File: src/rtl/sprite_addr_gen.sv
// Sprite address generator: double-buffered sprite descriptors (pending/active)
// with a once-per-frame commit, and four parallel mask-ROM address lanes
// registered one cycle behind the raster position.
module sprite_addr_gen #(
    parameter int          SPR_W            = 64,
    parameter int          SPR_H            = 64,
    parameter int          V_ACTIVE         = 480,
    parameter logic [16:0] TRANSPARENT_ADDR = 17'd0
) (
    input  logic          clk_25MHz,
    input  logic          rst_n,
    input  logic [9:0]    h_cnt,
    input  logic [9:0]    v_cnt,
    input  logic          video_valid,
    input  logic          wr_valid,
    output logic          wr_ready,
    input  logic [1:0]    wr_idx,
    input  logic [9:0]    wr_x,
    input  logic [9:0]    wr_y,
    input  logic [16:0]   wr_base,
    input  logic          wr_en,
    output logic [67:0]   addr,
    output logic          addr_valid,
    output logic          commit_done
);

    localparam int SHIFT_W = $clog2(SPR_W);

    typedef enum logic [1:0] {SCAN, COMMIT, BLANK} state_t;

    typedef struct packed {
        logic        en;
        logic [9:0]  x;
        logic [9:0]  y;
        logic [16:0] base;
    } desc_t;

    state_t      state;
    state_t      state_next;
    desc_t       pending [4];
    desc_t       active  [4];
    logic        wr_fire;
    logic [67:0] addr_next;

    // Bounds are widened to 11 bits so a sprite near column/row 1023 never
    // wraps around to the left/top edge. SPR_W is a power of two, so the
    // row stride is a shift; the sum wraps naturally modulo 2^17.
    function automatic logic [16:0] slot_addr(input desc_t d,
                                              input logic [9:0] h,
                                              input logic [9:0] v);
        logic [10:0] x_end;
        logic [10:0] y_end;
        logic        hit;
        logic [9:0]  dx;
        logic [9:0]  dy;
        x_end = {1'b0, d.x} + 11'(SPR_W);
        y_end = {1'b0, d.y} + 11'(SPR_H);
        hit   = d.en
              && ({1'b0, h} >= {1'b0, d.x}) && ({1'b0, h} < x_end)
              && ({1'b0, v} >= {1'b0, d.y}) && ({1'b0, v} < y_end);
        dx    = h - d.x;
        dy    = v - d.y;
        if (hit)
            return d.base + (17'(dy) << SHIFT_W) + 17'(dx);
        else
            return TRANSPARENT_ADDR;
    endfunction

    // Host writes are refused only in the single commit cycle; held at 0 in reset.
    assign wr_ready    = rst_n && (state != COMMIT);
    assign wr_fire     = wr_valid && wr_ready;
    assign commit_done = (state == COMMIT);

    // Frame state register.
    always_ff @(posedge clk_25MHz or negedge rst_n) begin
        if (!rst_n) state <= SCAN;
        else        state <= state_next;
    end

    // Next-state: commit once at the start of vertical blanking, re-arm at frame start.
    always_comb begin
        state_next = state;
        case (state)
            SCAN:    if (v_cnt == 10'(V_ACTIVE) && h_cnt == 10'd0) state_next = COMMIT;
            COMMIT:  state_next = BLANK;
            BLANK:   if (v_cnt == 10'd0 && h_cnt == 10'd0) state_next = SCAN;
            default: state_next = SCAN;
        endcase
    end

    // Descriptor banks: host fills pending; the commit cycle copies it to active.
    always_ff @(posedge clk_25MHz or negedge rst_n) begin
        if (!rst_n) begin
            for (int i = 0; i < 4; i++) begin
                pending[i] <= '0;
                active[i]  <= '0;
            end
        end else begin
            if (wr_fire)
                pending[wr_idx] <= '{en: wr_en, x: wr_x, y: wr_y, base: wr_base};
            if (state == COMMIT)
                for (int i = 0; i < 4; i++)
                    active[i] <= pending[i];
        end
    end

    // Per-slot address lookup against the active bank only.
    always_comb begin
        addr_next = '0;
        for (int i = 0; i < 4; i++)
            addr_next[17*i +: 17] = video_valid ? slot_addr(active[i], h_cnt, v_cnt)
                                                : TRANSPARENT_ADDR;
    end

    // Output register: one cycle of latency from the raster inputs.
    always_ff @(posedge clk_25MHz or negedge rst_n) begin
        if (!rst_n) begin
            addr       <= {4{TRANSPARENT_ADDR}};
            addr_valid <= 1'b0;
        end else begin
            addr       <= addr_next;
            addr_valid <= video_valid;
        end
    end

endmodule

File: config.mk
export PLATFORM = asap7
export DESIGN_NAME = sprite_addr_gen
export DESIGN_NICKNAME = d
export VERILOG_FILES = /design/src/rtl/sprite_addr_gen.sv
export SDC_FILE = /design/constraint.sdc
export NUM_CORES = 1
export LEC_CHECK = 0
export BUFFER_PORTS_ARGS = -buffer_cell BUFx4_ASAP7_75t_R
export CAP_MARGIN = 20
export CORE_MARGIN = 1
export CORE_UTILIZATION = 30
export CORNER = BC
export DETAILED_ROUTE_END_ITERATION = 16
export PLACE_DENSITY = 0.59
export SYNTH_ARGS = -nofsm -noshare
export SYNTH_HDL_FRONTEND = slang
export SYNTH_SLANG_ARGS = --single-unit
File: constraint.sdc
# times in ps, capacitances in fF
create_clock -name clk_25MHz -period 1380 [get_ports clk_25MHz]
set_input_delay 69 -clock clk_25MHz [delete_from_list [all_inputs] [get_ports clk_25MHz]]
set_output_delay 69 -clock clk_25MHz [all_outputs]
set_load 1 [all_outputs]
[Yosys cells after proc, flatten, opt, wreduce, memory -nomap -nowiden]
Index checks and enable logic that the tools add are counted.
Widths: inputs -> output; s select.
Cells by class
  add/sub/neg operators: 24
  eq/ne operators: 6
  bitwise gates (word level): 1
  $lt $le $gt $ge: 18
  muxes and demuxes: 14
  reductions and logical operators: 25
Operators with widths (count)
  $bwmux 152: 1
  $mux 17: 8
  $add 10x7->11 const B: 8
  $lt 10x11->1: 8
  $ge 10x10->1: 8
  $sub 10x10->10: 8
  $demux 38 s2: 1
  $add 17x10->17: 4
  $add 17x16->17: 4
  $mux 38: 1
  $logic_and 1x1->1: 21
  $logic_not 10->1: 2
  $eq 10x9->1 const B: 1
  $pmux 2 s3: 1
  $mux 2: 2
  $ne 2x2->1 const B: 2
  $ge 3x3->1 const B: 1
  $lt 3x1->1 const B: 1
  $not 2->3: 1
  $eq 2x1->1 const B: 1
  $eq 2x2->1 const B: 1
  $logic_not 2->1: 1
  $ne 2x1->1 const B: 1
  $reduce_and 2->1: 1
Storage, ports and cells
  output and inout bits: 71
  register bits after elaboration: 375
  input port bits: 64

[Logic depth before layout (Yosys ltp)]
Gate-level depths: netlist (run 1).
  word-level depth: 7
  gate-level depth with buffers: 23

[Worst setup path before layout (run 1)]
OpenSTA, ideal clock, no wires.
  path type: input -> register
  start point: input port h_cnt[1]
  end point: register addr[15]
  cell stages on the path: 21
  setup slack: 779.2 ps
  required time: 1365.4 ps
  arrival time: 586.2 ps
  cell sequence: BUFx6f -> INVx1 -> FAx1 -> MAJx2 -> AO21x1 -> MAJx2 -> MAJx2 -> FAx1 -> FAx1 -> INVx1 -> FAx1 -> MAJx2 -> MAJx2 -> MAJx2 -> MAJx2 -> MAJx2 -> OR2x2 -> AND3x1 -> OA222x2 -> XOR2x2 -> AND2x2
On the way
  word-level cells in the longest chain between the ends: 7
  elaborated cells on any way between the ends: 10
  those cells by class: add/sub (2); order compare (2); mux (2); reduce/logical (4)
RTL lines
  start: declaration: RTL line 12  | input logic [9:0] h_cnt,
  parallel branches: the longest is 5 deep, another holds $add 17x10->17
  $mux 17 (*): RTL line 63  | if (hit)
  $mux 17 (*): RTL line 111  | addr_next[17*i +: 17] = video_valid ? slot_addr(active[i], h_cnt, v_cnt)
  named net addr_next[15]: RTL line 43  | logic [67:0] addr_next;
  end signal: assignment: RTL line 118  | addr <= {4{TRANSPARENT_ADDR}};
  end signal: assignment: RTL line 121  | addr <= addr_next;
  end: declaration: RTL line 22  | output logic [67:0] addr,
Mark *: on every way through the listed nets, which the timed path passes.
A chain may end at the register's enable or synchronous reset.

[Worst setup path after layout (run 1)]
  start point: register active[141] (netlist name)
  end point: register addr[15]
On the way
  word-level cells in the longest chain between the ends: 7
  elaborated cells on any way between the ends: 11
  those cells by class: add/sub (3); order compare (2); mux (2); reduce/logical (4)
RTL lines
  start: declaration: RTL line 41  | desc_t active [4];
  start signal: indexed assignment: RTL line 103  | active[i] <= pending[i];
  $add 10x7->11 or $ge 10x10->1 (tied branches): RTL line 56, 59
  $lt 10x11->1 or $logic_and 1x1->1 (tied branches): RTL line 59  | && ({1'b0, h} >= {1'b0, d.x}) && ({1'b0, h} < x_end)
  $logic_and 1x1->1: RTL line 59
  $logic_and 1x1->1 (2 in series): RTL line 60  | && ({1'b0, v} >= {1'b0, d.y}) && ({1'b0, v} < y_end);
  $mux 17 (*): RTL line 63
  $mux 17 (*): RTL line 111
  named net addr_next[15]: RTL line 43
The timed path passes the listed nets; every way through them passes the cells marked *.

==> impl_summary.log, run 1 <==
[metrics] number of iterations in the first detailed-routing pass: 4
[metrics] final count of negative-setup-slack endpoints: 0
[metrics] clock tree from TritonCTS: done
[metrics] time the final worst path needs with I/O delays and setup: 592 ps
[metrics] family with the most delay on the worst path: adder cells
[metrics] CTS buffer count: 22
[metrics] R2R depth: 20
[metrics] kind of path behind the tightest hold check: primary input to flip-flop
[metrics] power density over the cells: 2190 nW/µm²
[metrics] final slew viol count: 0
[metrics] cell count of the worst hold path: 2
[metrics] top-level port count: between 100 and 150
[metrics] Syn Inst Count: roughly 2400
[metrics] flop-to-flop setup slack: 788 ps
[metrics] CP Launch Point: active[141]
[metrics] initial core utilization: 0.302
[metrics] Worst Setup Path Type: flip-flop to flip-flop
[metrics] DIE WIDTH: 36.2 µm
[metrics] chip height: 36.2 µm
[metrics] hold buffer count at cts: 3
[metrics] reg-to-reg endpoint: addr[15]
[metrics] Core Box Area: 1160 µm²
[metrics] via density per instance: 7.20
[metrics] M4 WL post-DR: 619 µm
[metrics] final cycle utilization of the critical path: 0.429
[metrics] overall fraction of global-route tracks in use: 0.0748
[metrics] number of synthesized register bits: approximately 380
[metrics] transition time at the pin with the least slew margin: between 200 and 300 ps
[metrics] number of standard-cell rows in the floorplan: about 130
[metrics] final hold viol count: 0
[metrics] number of synthesis warnings: 1
[metrics] cell occurring most often along the worst timing path: MAJx2
[metrics] Post-DRT Antenna Nets: 0
[metrics] critical-path cell with the highest stage delay: FAx1
[metrics] fraction of layout instances using a drive strength above 1: 0.313
[metrics] via count of the first global-routing pass: a little over 20000
[metrics] cells along the critical path: NOR2x1 -> FAx1 -> MAJx2 -> AO21x1 -> MAJx2 -> MAJx2 -> FAx1 -> FAx1 -> INVx1 -> FAx1 -> MAJx2 -> MAJx2 -> MAJx2 -> OR4x1 -> AO21x1 -> AO21x1 -> AND3x1 -> OA222x2 -> XOR2x2 -> AND2x2
[metrics] status: completed
[metrics] Setup TNS: 0 ps
[metrics] Hold Crit Start: wr_x[2]
[metrics] end of the worst hold path: pending[143]
[metrics] peak per-stage delay on the critical path: 65 ps
[metrics] instance area after placement: approximately 380 µm²
[metrics] Avg Inst Size Synth: 0.147 µm²
[metrics] routed wl M3: roughly 3900 µm
[metrics] most used flip-flop cell after synthesis: DFFASRHQNx1
[metrics] nature of the critical path endpoint: flip-flop
[metrics] detailed-route wire length per cell: 2.62 µm
[metrics] post-CTS setup-driven buffer insertion count: 0
[metrics] register area share after synthesis: 0.405
[metrics] standby leakage power: 218 nW
[metrics] nets: slightly below 3000
[metrics] async set or reset register ratio after synthesis: 1.00
[metrics] Via Count: ~23000
[metrics] clock sink total: around 380
[metrics] arrival time reported for the critical path endpoint: approximately 650 ps
[metrics] total gr overflow: 0
[metrics] IR drop worst, VDD: about 1.1 mV
[metrics] Critical R2R Launch: active[141]
[metrics] summed area of non-filler cells in the final layout: 391 µm²
[metrics] htree depth: 1
[metrics] clk buf depth: 3
[metrics] post-detailed-routing wire length: ~8200 µm
[metrics] Worst-path clk slew: 16 ps
[metrics] maximum fanout count along the critical path: 4
[metrics] upper clock frequency limit: between 1.5 and 2 GHz
[metrics] root buf cell: BUFx8
[metrics] Setup Skew: approximately 9.6 ps
[metrics] buffering stage count on the worst path with inverters included: 1
[metrics] total of max-cap violations: 0
[metrics] Max-Slew Margin vs Limit: 0.101
[metrics] library cells used by synthesis: between 40 and 50
[metrics] largest net degree at the start of global routing: roughly 120
[metrics] Final HPWL DP: between 6000 and 7000 µm
[metrics] RSZ-0062 raised after global routing: no
[metrics] Area Overhead vs Synth: 11.2%
[metrics] die outline area: around 1300 µm²
[metrics] Worst Path Required: ~1400 ps
[metrics] source-to-sink clock delay at the later pin of the worst-skew pair: 73 ps
[metrics] sum of routed wire segments on M2: ~3400 µm
[metrics] DRC Markers: 0
[metrics] kind of start point of the critical path: flip-flop
[metrics] global-route wire length before repair: roughly 12000 µm
[metrics] count of cells resized by post-cts repair: 0
[metrics] number of antenna diodes: 0
[metrics] count of buffers inserted at the top-level ports: 134
[metrics] weighted congestion at the end of routability-driven global placement: roughly 0.56
[metrics] cell area after synthesis: 351 µm²
[metrics] Iter 0 DRT Violations: between 400 and 500
==> final cells by class <==
type	count	area, µm²
Sequential cell	375	142
Multi-Input combinational cell	1650	188
Tap cell	316	9.21
Inverter	227	10.0
Tie cell	375	16.4
Clock inverter	10	0.802
Fill cell	5574	772
Clock buffer	30	8.30
Timing Repair Buffer	152	15.7
==> cell families after synthesis <==
group | count (synthesis) | synth area share
buffers and inverters | 370 | 0.0602
and+or+nand+nor | 678 | 0.173
xor gates and xnor gates | 267 | 0.122
AOI/OAI and AO/OA | 547 | 0.170
DFF | 375 | 0.405
adders and majority gates | 158 | 0.0694
other | 1 | 0.000125
==> power breakdown <==
part | switching (mW) | total [mW] | internal [mW]
combinational | 0.0894 | 0.180 | 0.0900
sequential | 0.0286 | 0.348 | 0.320
clock | 0.154 | 0.327 | 0.173
total | 0.272 | 0.855 | 0.583
==> registers in the layout, indices dropped and copies added (netlist names) <==
name,count
pending,152
active,152
state,2
addr,68
addr_valid,1
==> worst reg2reg max path, stage delays in order, from the launching register on <==
cell	delay, ps
DFFASRHQNx1	55
NOR2x1	18
FAx1	42
MAJx2	28
AO21x1	16
MAJx2	18
MAJx2	21
FAx1	53
FAx1	65
INVx1	22
FAx1	26
MAJx2	29
MAJx2	22
MAJx2	23
OR4x1	27
AO21x1	15
AO21x1	20
AND3x1	14
OA222x2	21
XOR2x2	24
AND2x2	14
==> synth_stat cells (all sizes together) (92+ instances only) <==
master       n  area, µm²
AND2       109       9.54
AND3       112       9.80
AO21       226       19.8
AOI21       92       10.7
BUF        143       11.2
DFFASRHQN  375        142
INV        227       9.96
MAJ        108       14.2
NAND2      130       11.4
NOR2       199       17.4
OA21       107       10.9
XNOR2      159       25.7
XOR2       108       17.3
==> how the worst max path moves through the flow <==
stage / to / cells past startpoint
floorplan: addr[15] / 21
global placement: addr[15] / 21
detailed placement: addr[15] / 21
CTS: addr[15] / 20
global route: addr[15] / 20
finish: addr[15] / 20
==> stage by stage <==
stage	utilization	cells	power, mW	setup slack (ps)	hold slack [ps]
after floorplan	-	2770	0.502	779	40.4
after global placement	0.328	3091	0.533	727	42.0
after detailed placement	0.328	3092	0.533	727	42.2
after CTS	0.336	3135	0.861	785	6.66
after global routing	0.336	3135	0.883	768	9.51
final	0.336	3135	0.855	788	14.4
==> per-layer routing <==
layer,share of wire,vias to the layer above,global-route usage
M1,-,8210,-
M2,0.41,13222,0.186
M3,0.48,1017,0.149
M4,0.075,123,0.0120
M5,0.036,2,0.0180
M6,0,0,0
M7,0,-,0
==> layout by cell type, fill, tap and decap left out, types with 14 or more instances in the layout <==
cell	count
OR3x1	28
OA21x2	107
TIEHIx1	375
AO21x1	226
AND3x1	108
XNOR2x2	148
INVx1	224
AND2x2	109
OA211x2	25
BUFx16f	21
OR4x1	14
OR2x2	45
FAx1	50
AOI21x1	92
NAND2x1	129
MAJx2	108
AND4x1	21
BUFx4	133
NOR2x1	199
XOR2x2	108
DFFASRHQNx1	375
Power figures use the tool's default switching activity.
==> inputs of run 2 (changes only) <==
- ABC_AREA: not set -> 1
- clock period: 1380 -> 590 ps (I/O delays scaled with it)
==> run 2 against run 1 <==
Global-route usage is 0.39 points higher. Register-to-register slack worse by 700 ps. Non-clock buffer count is 84 higher. Fmax is 19% higher. Synthesized cell count is 11% higher.
==> impl_summary.log, run 2 <==
[metrics] library cells used by synthesis: between 40 and 50
[metrics] most frequent cells after synthesis: INVx1 (388), DFFASRHQNx1 (375), NOR2x1 (350), AO21x1 (289), NAND2x1 (239)
[metrics] number of antenna diodes: 0
[metrics] Post-DRT Antenna Nets: 0
[metrics] register area share after synthesis: 0.397
[metrics] flop-to-flop setup slack: around 90 ps
[metrics] final count of negative-setup-slack endpoints: 0
[metrics] number of synthesis warnings: 1
[metrics] weighted congestion at the end of routability-driven global placement: a little under 0.6
[metrics] initial core utilization: 0.303
[metrics] number of iterations in the first detailed-routing pass: 4
[metrics] worst path setup slack after routing: slightly above 90 ps
[metrics] largest net degree at the start of global routing: roughly 130
[metrics] chip height: 36.5 µm
[metrics] Syn Inst Count: 2653
[metrics] cells along the critical path: INVx1 -> FAx1 -> NAND2x1 -> AOI21x1 -> AO221x1 -> FAx1 -> FAx1 -> INVx1 -> FAx1 -> INVx1 -> AO221x1 -> AND2x2 -> AND4x1 -> OA21x2 -> OAI21x1 -> AND2x2 -> NOR2x1
[metrics] transition time at the pin with the least slew margin: approximately 240 ps
[metrics] upper clock frequency limit: roughly 2.0 GHz
[metrics] die outline area: 1340 µm²
[metrics] cell occurring most often along the worst timing path: FAx1
[metrics] DIE WIDTH: 36.5 µm
[metrics] post-detailed-routing wire length: between 8000 and 9000 µm
[metrics] share of total power in sequential cells: 0.393
[metrics] post-CTS setup-driven buffer insertion count: 0
[metrics] status: completed
[metrics] final slew viol count: 0
[metrics] Setup TNS: 0 ps
[metrics] Area Overhead vs Synth: 13.9%
[metrics] Sw Ratio: 0.340
[metrics] dominant cells by area after synthesis: DFFASRHQNx1 (40%), NOR2x1 (8.6%), AO21x1 (7.1%)
[metrics] standby leakage power: 217 nW
[metrics] async set or reset register ratio after synthesis: 1.00
[metrics] source-to-sink clock delay at the later pin of the worst-skew pair: 76 ps
[metrics] via density per instance: ~7.0
[metrics] buffering stage count on the worst path with inverters included: 3
[metrics] Switching Power: between 0.7 and 0.8 mW
[metrics] cell with the most instances after synthesis: INVx1
[metrics] pre-CTS setup slack: approximately 86 ps
[metrics] peak per-stage delay on the critical path: about 72 ps
[metrics] global-route wire length before repair: 13100 µm
[metrics] reg-to-reg endpoint: addr[15]
[metrics] count of cells resized by post-cts repair: 0
[metrics] total of max-cap violations: 0
[metrics] Setup Skew: approximately 9 ps
[metrics] Top Registers: active (152), pending (152), addr (68)
[metrics] top-level port count: around 140
[metrics] IR drop worst, VDD: between 2 and 3 mV
[metrics] Worst-path clk slew: around 15 ps
[metrics] kind of path behind the tightest hold check: primary input to flip-flop
[metrics] most used flip-flop cell after synthesis: DFFASRHQNx1
[metrics] WP depth: 17
[metrics] leading cell types in the layout, fill and taps excluded: INVx1 (387), DFFASRHQNx1 (375), TIEHIx1 (375)
[metrics] Critical path destination: addr[15]
[metrics] final hold viol count: 0
[metrics] Avg Inst Size Synth: roughly 0.13 µm²
[metrics] cell type contributing the most total cell area after synthesis: DFFASRHQNx1
[metrics] maximum fanout count along the critical path: 4
[metrics] nature of the critical path endpoint: flip-flop
[metrics] area share of the largest cell type after synthesis: 0.397
[metrics] CP Launch Point: active[142]
[metrics] overall fraction of global-route tracks in use: 0.0787
[metrics] root buf cell: BUFx8
[metrics] fill cell instance count of the final layout: just under 6000
[metrics] detailed-route wire length per cell: between 2 and 3 µm
[metrics] combinational cell fraction of total power: 0.242
[metrics] clk buf depth: 3
[metrics] Via Count: 24533
[metrics] clock group share of total power: 0.366
[metrics] total gr overflow: 0
[metrics] time the final worst path needs with I/O delays and setup: 499 ps
[metrics] Iter 0 DRT Violations: a little over 500
[metrics] Final HPWL DP: 6450 µm
[metrics] arrival time reported for the critical path endpoint: between 500 and 600 ps
[metrics] RSZ-0062 raised after global routing: no
[metrics] clock sink total: 375
[metrics] final cycle utilization of the critical path: 0.846
[metrics] number of synthesized register bits: approximately 380
[metrics] R2R depth: 17
[metrics] CTS buffer count: 23
[metrics] number of standard-cell rows in the floorplan: 127
[metrics] clock tree from TritonCTS: done
[metrics] Core Box Area: between 1000 and 1500 µm²
[metrics] Worst Setup Path Type: flip-flop to flip-flop
[metrics] leading cell type in the layout, fill and taps excluded: INVx1
[metrics] DRC Markers: 0
[metrics] cell-internal power: 1.39 mW
[metrics] kind of start point of the critical path: flip-flop
[metrics] power density over the cells: roughly 5200 nW/µm²
[metrics] Worst Path Required: approximately 650 ps
[metrics] critical-path cell with the highest stage delay: FAx1
[metrics] via count of the first global-routing pass: approximately 21000
[metrics] cell area after synthesis: 358 µm²
[metrics] nets: between 3000 and 4000
[metrics] Max-Slew Margin vs Limit: 0.235
[metrics] count of buffers inserted at the top-level ports: roughly 130
[metrics] htree depth: 1
[metrics] family with the most delay on the worst path: adder cells
[metrics] Critical R2R Launch: active[142]
[metrics] fraction of layout instances using a drive strength above 1: 0.231
## run 2: cell type report
class / count / area, µm² / area share
Multi-Input combinational cell: 1783 / 191 / 0.468
Clock inverter: 8 / 1.25 / 0.00308
Timing Repair Buffer: 236 / 22.0 / 0.0539
Clock buffer: 32 / 8.28 / 0.0203
Tie cell: 375 / 16.4 / 0.0402
Inverter: 398 / 17.6 / 0.0432
Sequential cell: 375 / 142 / 0.349
Tap cell: 318 / 9.27 / 0.0227
## run 2: worst reg2reg max path, stage delays in order (launching register included)
cell,delay [ps]
DFFASRHQNx1,45
INVx1,23
FAx1,29
NAND2x1,18
AOI21x1,13
AO221x1,31
FAx1,68
FAx1,74
INVx1,22
FAx1,23
INVx1,10
AO221x1,22
AND2x2,17
AND4x1,27
OA21x2,21
OAI21x1,10
AND2x2,17
NOR2x1,7
## run 2: cells by family after synthesis
kind of cell,after synthesis,synth area share
flip-flops,375,0.397
XOR/XNOR,151,0.0677
buffers and inverters,494,0.0708
adder cells (fa/ha/maj),64,0.0336
AND/OR/NAND/NOR,846,0.222
other,1,0.000122
AO/OA/AOI/OAI,722,0.209
## run 2: timing repair
item,in CTS,in global routing
hold buffers,87,0
hold endpoints to repair,191,0
setup endpoints to repair,0,0
## run 2: worst min path at each step
stage	cells past startpoint	startpoint	to	slack (ps)
global route	4	wr_en	pending[113]	0.09
detailed placement	1	pending[84]	active[84]	39
floorplan	0	rst_n	active[0]	13
finish	4	wr_en	pending[151]	4
global placement	1	pending[83]	active[83]	39
CTS	4	wr_y[4]	pending[135]	0.6
## run 2: power groups by stage
stage	clock network [mW]	logic (mW)	registers (mW)
detailed placement	0	0.493	0.845
CTS	0.783	0.510	0.830
floorplan	0	0.412	0.838
finish	0.773	0.510	0.829
global placement	0	0.491	0.846
global route	0.810	0.535	0.833
## run 2: through the flow
step | hold slack (ps) | util | cells | instance area (µm²) | total power [mW]
2_1_floorplan | 12.6 | - | 3027 | 374 | 1.25
3_3_place_gp | 38.8 | 0.331 | 3397 | 392 | 1.34
3_5_place_dp | 38.8 | 0.331 | 3397 | 392 | 1.34
4_1_cts | 0.565 | 0.344 | 3524 | 407 | 2.12
5_1_grt | 0.0859 | 0.345 | 3525 | 408 | 2.18
6_report | 4.47 | 0.345 | 3525 | 408 | 2.11
## run 2: metal layers
metal / wire (µm) / part of all wire / global-route usage / vias to the layer above
M1: - / - / - / 8995
M2: 3640 / 0.41 / 0.201 / 14207
M3: 4270 / 0.48 / 0.158 / 1201
M6: 0 / 0 / 0 / 0
M4: 743 / 0.084 / 0.0144 / 130
M7: 0 / 0 / 0 / -
M5: 169 / 0.019 / 0.00995 / 0
==> inputs of run 3 (changes only) <==
- ABC_AREA: 1 -> 0
- PLACE_DENSITY: 0.59 -> 0.61
- clock period: 590 -> 430 ps (I/O delays scaled with it)
==> run 3 against run 2 <==
The run now ends with slew limit, setup timing unresolved. Setup slack lost 170 ps. Fmax shrank 2.0%. First-iteration DRC count grew 15%. Final cell count grew 0.79%. Hold slack gained 0.65 ps. Critical endpoint is now addr[49]. Largest cell class unchanged.
==> impl_summary.log, run 3 (synthesis results as in run 1) <==
[metrics] DIE WIDTH: ~36 µm
[metrics] htree depth: 1
[metrics] clock sink total: about 380
[metrics] number of iterations in the first detailed-routing pass: 4
[metrics] Post-DRT Antenna Nets: 0
[metrics] Setup Skew: about 9.7 ps
[metrics] Final HPWL DP: approximately 6200 µm
[metrics] Top Registers: active (152), pending (152), addr (68)
[metrics] die outline area: roughly 1300 µm²
[metrics] largest net degree at the start of global routing: approximately 100
[metrics] DP Cell Count: roughly 3300
[metrics] fraction of layout instances using a drive strength above 1: 0.405
[metrics] RSZ-0062 raised after global routing: yes
[metrics] buffering stage count on the worst path with inverters included: 1
[metrics] fill cell instance count of the final layout: ~5600
[metrics] final standard cell utilization of the core: 0.367
[metrics] total gr overflow: 0
[metrics] worst path setup slack after routing: -79.3 ps
[metrics] Area Overhead vs Synth: 21.5%
[metrics] time the final worst path needs with I/O delays and setup: 509 ps
[metrics] initial core utilization: 0.302
[metrics] arrival time reported for the critical path endpoint: 564 ps
[metrics] storage element area: 142 µm²
[metrics] detailed-route wire length per cell: about 2.4 µm
[metrics] overall fraction of global-route tracks in use: 0.0761
[metrics] chip height: 36.2 µm
[metrics] upper clock frequency limit: around 2.0 GHz
[metrics] CTS buffer count: 22
[metrics] family with the most delay on the worst path: adder cells
[metrics] transition time at the pin with the least slew margin: between 300 and 400 ps
[metrics] area occupied by multi-input gates: between 150 and 200 µm²
[metrics] maximum fanout count along the critical path: 2
[metrics] Max-Slew Margin vs Limit: -0.0905
[metrics] critical-path cell with the highest stage delay: DFFASRHQNx1
[metrics] nature of the critical path endpoint: flip-flop
[metrics] Iter 0 DRT Violations: 580
[metrics] top-level port count: 135
[metrics] Setup TNS: -829 ps
[metrics] weighted congestion at the end of routability-driven global placement: between 0.5 and 0.6
[metrics] Via Count: 24557
[metrics] Worst Setup Path Type: flip-flop to flip-flop
[metrics] leading cell types in the layout, fill and taps excluded: DFFASRHQNx1 (375), TIEHIx1 (375), BUFx3 (256)
[metrics] nets: roughly 3300
[metrics] final hold viol count: 0
[metrics] number of antenna diodes: 0
[metrics] final slew viol count: 30
[metrics] kind of path behind the tightest hold check: primary input to flip-flop
[metrics] clock tree from TritonCTS: done
[metrics] Worst-path clk slew: 15 ps
[metrics] final count of negative-setup-slack endpoints: 25
[metrics] via count of the first global-routing pass: ~22000
[metrics] DRC Markers: 0
[metrics] M4 WL post-DR: ~740 µm
[metrics] standby leakage power: 254 nW
[metrics] count of buffers inserted at the top-level ports: between 100 and 150
[metrics] cells along the critical path: NOR2x1 -> FAx1 -> BUFx3 -> XNOR2x1 -> XNOR2x2 -> XNOR2x2 -> FAx1 -> MAJx2 -> AO32x1 -> AO221x1 -> OA21x2 -> FAx1 -> MAJx2 -> MAJx2 -> MAJx2 -> MAJx2 -> NAND2x1 -> MAJx2 -> AO221x1 -> AO221x1 -> OA21x2 -> XOR2x2 -> AND2x2
[metrics] violated checks: slew limit, setup timing
[metrics] clk buf depth: 3
[metrics] kind of start point of the critical path: flip-flop
[metrics] post-detailed-routing wire length: ~8400 µm
[metrics] peak per-stage delay on the critical path: around 45 ps
[metrics] Core Box Area: about 1200 µm²
[metrics] source-to-sink clock delay at the later pin of the worst-skew pair: ~75 ps
[metrics] sum of routed wire segments on M2: around 3400 µm
[metrics] routed wl M3: ~4000 µm
[metrics] via density per instance: roughly 6.9
[metrics] power density over the cells: 6660 nW/µm²
[metrics] IR drop worst, VDD: 3.46 mV
[metrics] Post-Layout Cell Count: 3553
[metrics] final cycle utilization of the critical path: 1.18
[metrics] total of max-cap violations: 0
[metrics] number of standard-cell rows in the floorplan: ~130
[metrics] Worst Path Required: slightly below 500 ps
[metrics] global-route wire length before repair: between 10000 and 15000 µm
[metrics] root buf cell: BUFx8
[metrics] cell occurring most often along the worst timing path: MAJx2
[metrics] status: complete, but fails checks
-- run 3: cell count changes in the layout (fill, tap and decap cells not counted), sizes merged, moves of 17 or more --
cell / before / now
OR3: 2 / 28
MAJ: 14 / 108
NOR2: 366 / 199
OAI21: 172 / 12
XNOR2: 39 / 159
OA211: 5 / 25
AND4: 5 / 22
NAND3: 25 / 4
NAND2: 242 / 130
OR2: 16 / 45
AND3: 41 / 112
BUF: 268 / 596
INV: 404 / 239
AO21: 289 / 226
-- run 3: through the flow --
| stage | hold slack (ps) | instance area (µm²) | setup WS (ps) | total power, mW |
|---|---|---|---|---|
| 3_3_place_gp | 31.0 | 403 | -80.6 | 1.76 |
| 3_5_place_dp | 30.9 | 403 | -82.8 | 1.77 |
| 6_report | 5.13 | 427 | -79.3 | 2.84 |
| 2_1_floorplan | 4.60 | 368 | -103 | 1.61 |
| 5_1_grt | 2.14 | 427 | -95.5 | 2.93 |
| 4_1_cts | 0.0418 | 426 | -86.6 | 2.86 |
-- run 3: worst paths after layout --
path                            startpoint           to  slack, ps  depth (start not counted)
max in group asynchronous            rst_n  pending[62]        267                          5
worst max-delay path            active[65]     addr[49]        -79                         23
worst min-delay path            wr_base[3]   pending[3]          5                          4
min in group asynchronous            rst_n   active[69]          6                          4
worst max register to register  active[65]     addr[49]        -79                         23
worst min register to register  active[92]   active[92]         42                          1
-- run 3: final cells by class --
type	instances	area share
sequential	375	0.333
timing repair buffer	570	0.119
inverter	227	0.0236
multi-input combinational	1650	0.443
tap	316	0.0216
tie	375	0.0384
clock inverter	14	0.00407
clock buffer	26	0.0176
-- run 3: tightest hold or removal path, delay by kind of cell --
family / cells / cell delay, ps
AOI/OAI and AO/OA: 1 / 18
buffers and inverters: 3 / 47
-- run 3: routing by layer --
metal / vias to the layer above / GRT usage / part of all wire
M7: - / 0 / 0
M3: 1155 / 0.152 / 0.48
M2: 14236 / 0.192 / 0.41
M1: 9050 / - / -
M4: 116 / 0.0139 / 0.088
M6: 0 / 0 / 0
M5: 0 / 0.0121 / 0.023
-- run 3: repair_timing --
item,in CTS,in global routing
hold buffers,160,0
setup endpoints to repair,29,30
setup buffers,19,11
pin swaps,33,18
hold endpoints to repair,194,0
gates resized for setup,11,4
-- run 3: report_power, final --
group	switching, mW	total, mW	leakage (nW)	internal, mW
combinational	0.316	0.697	205	0.381
sequential	0.0928	1.12	39.7	1.02
clock	0.510	1.03	8.56	0.518
total	0.918	2.84	254	1.92
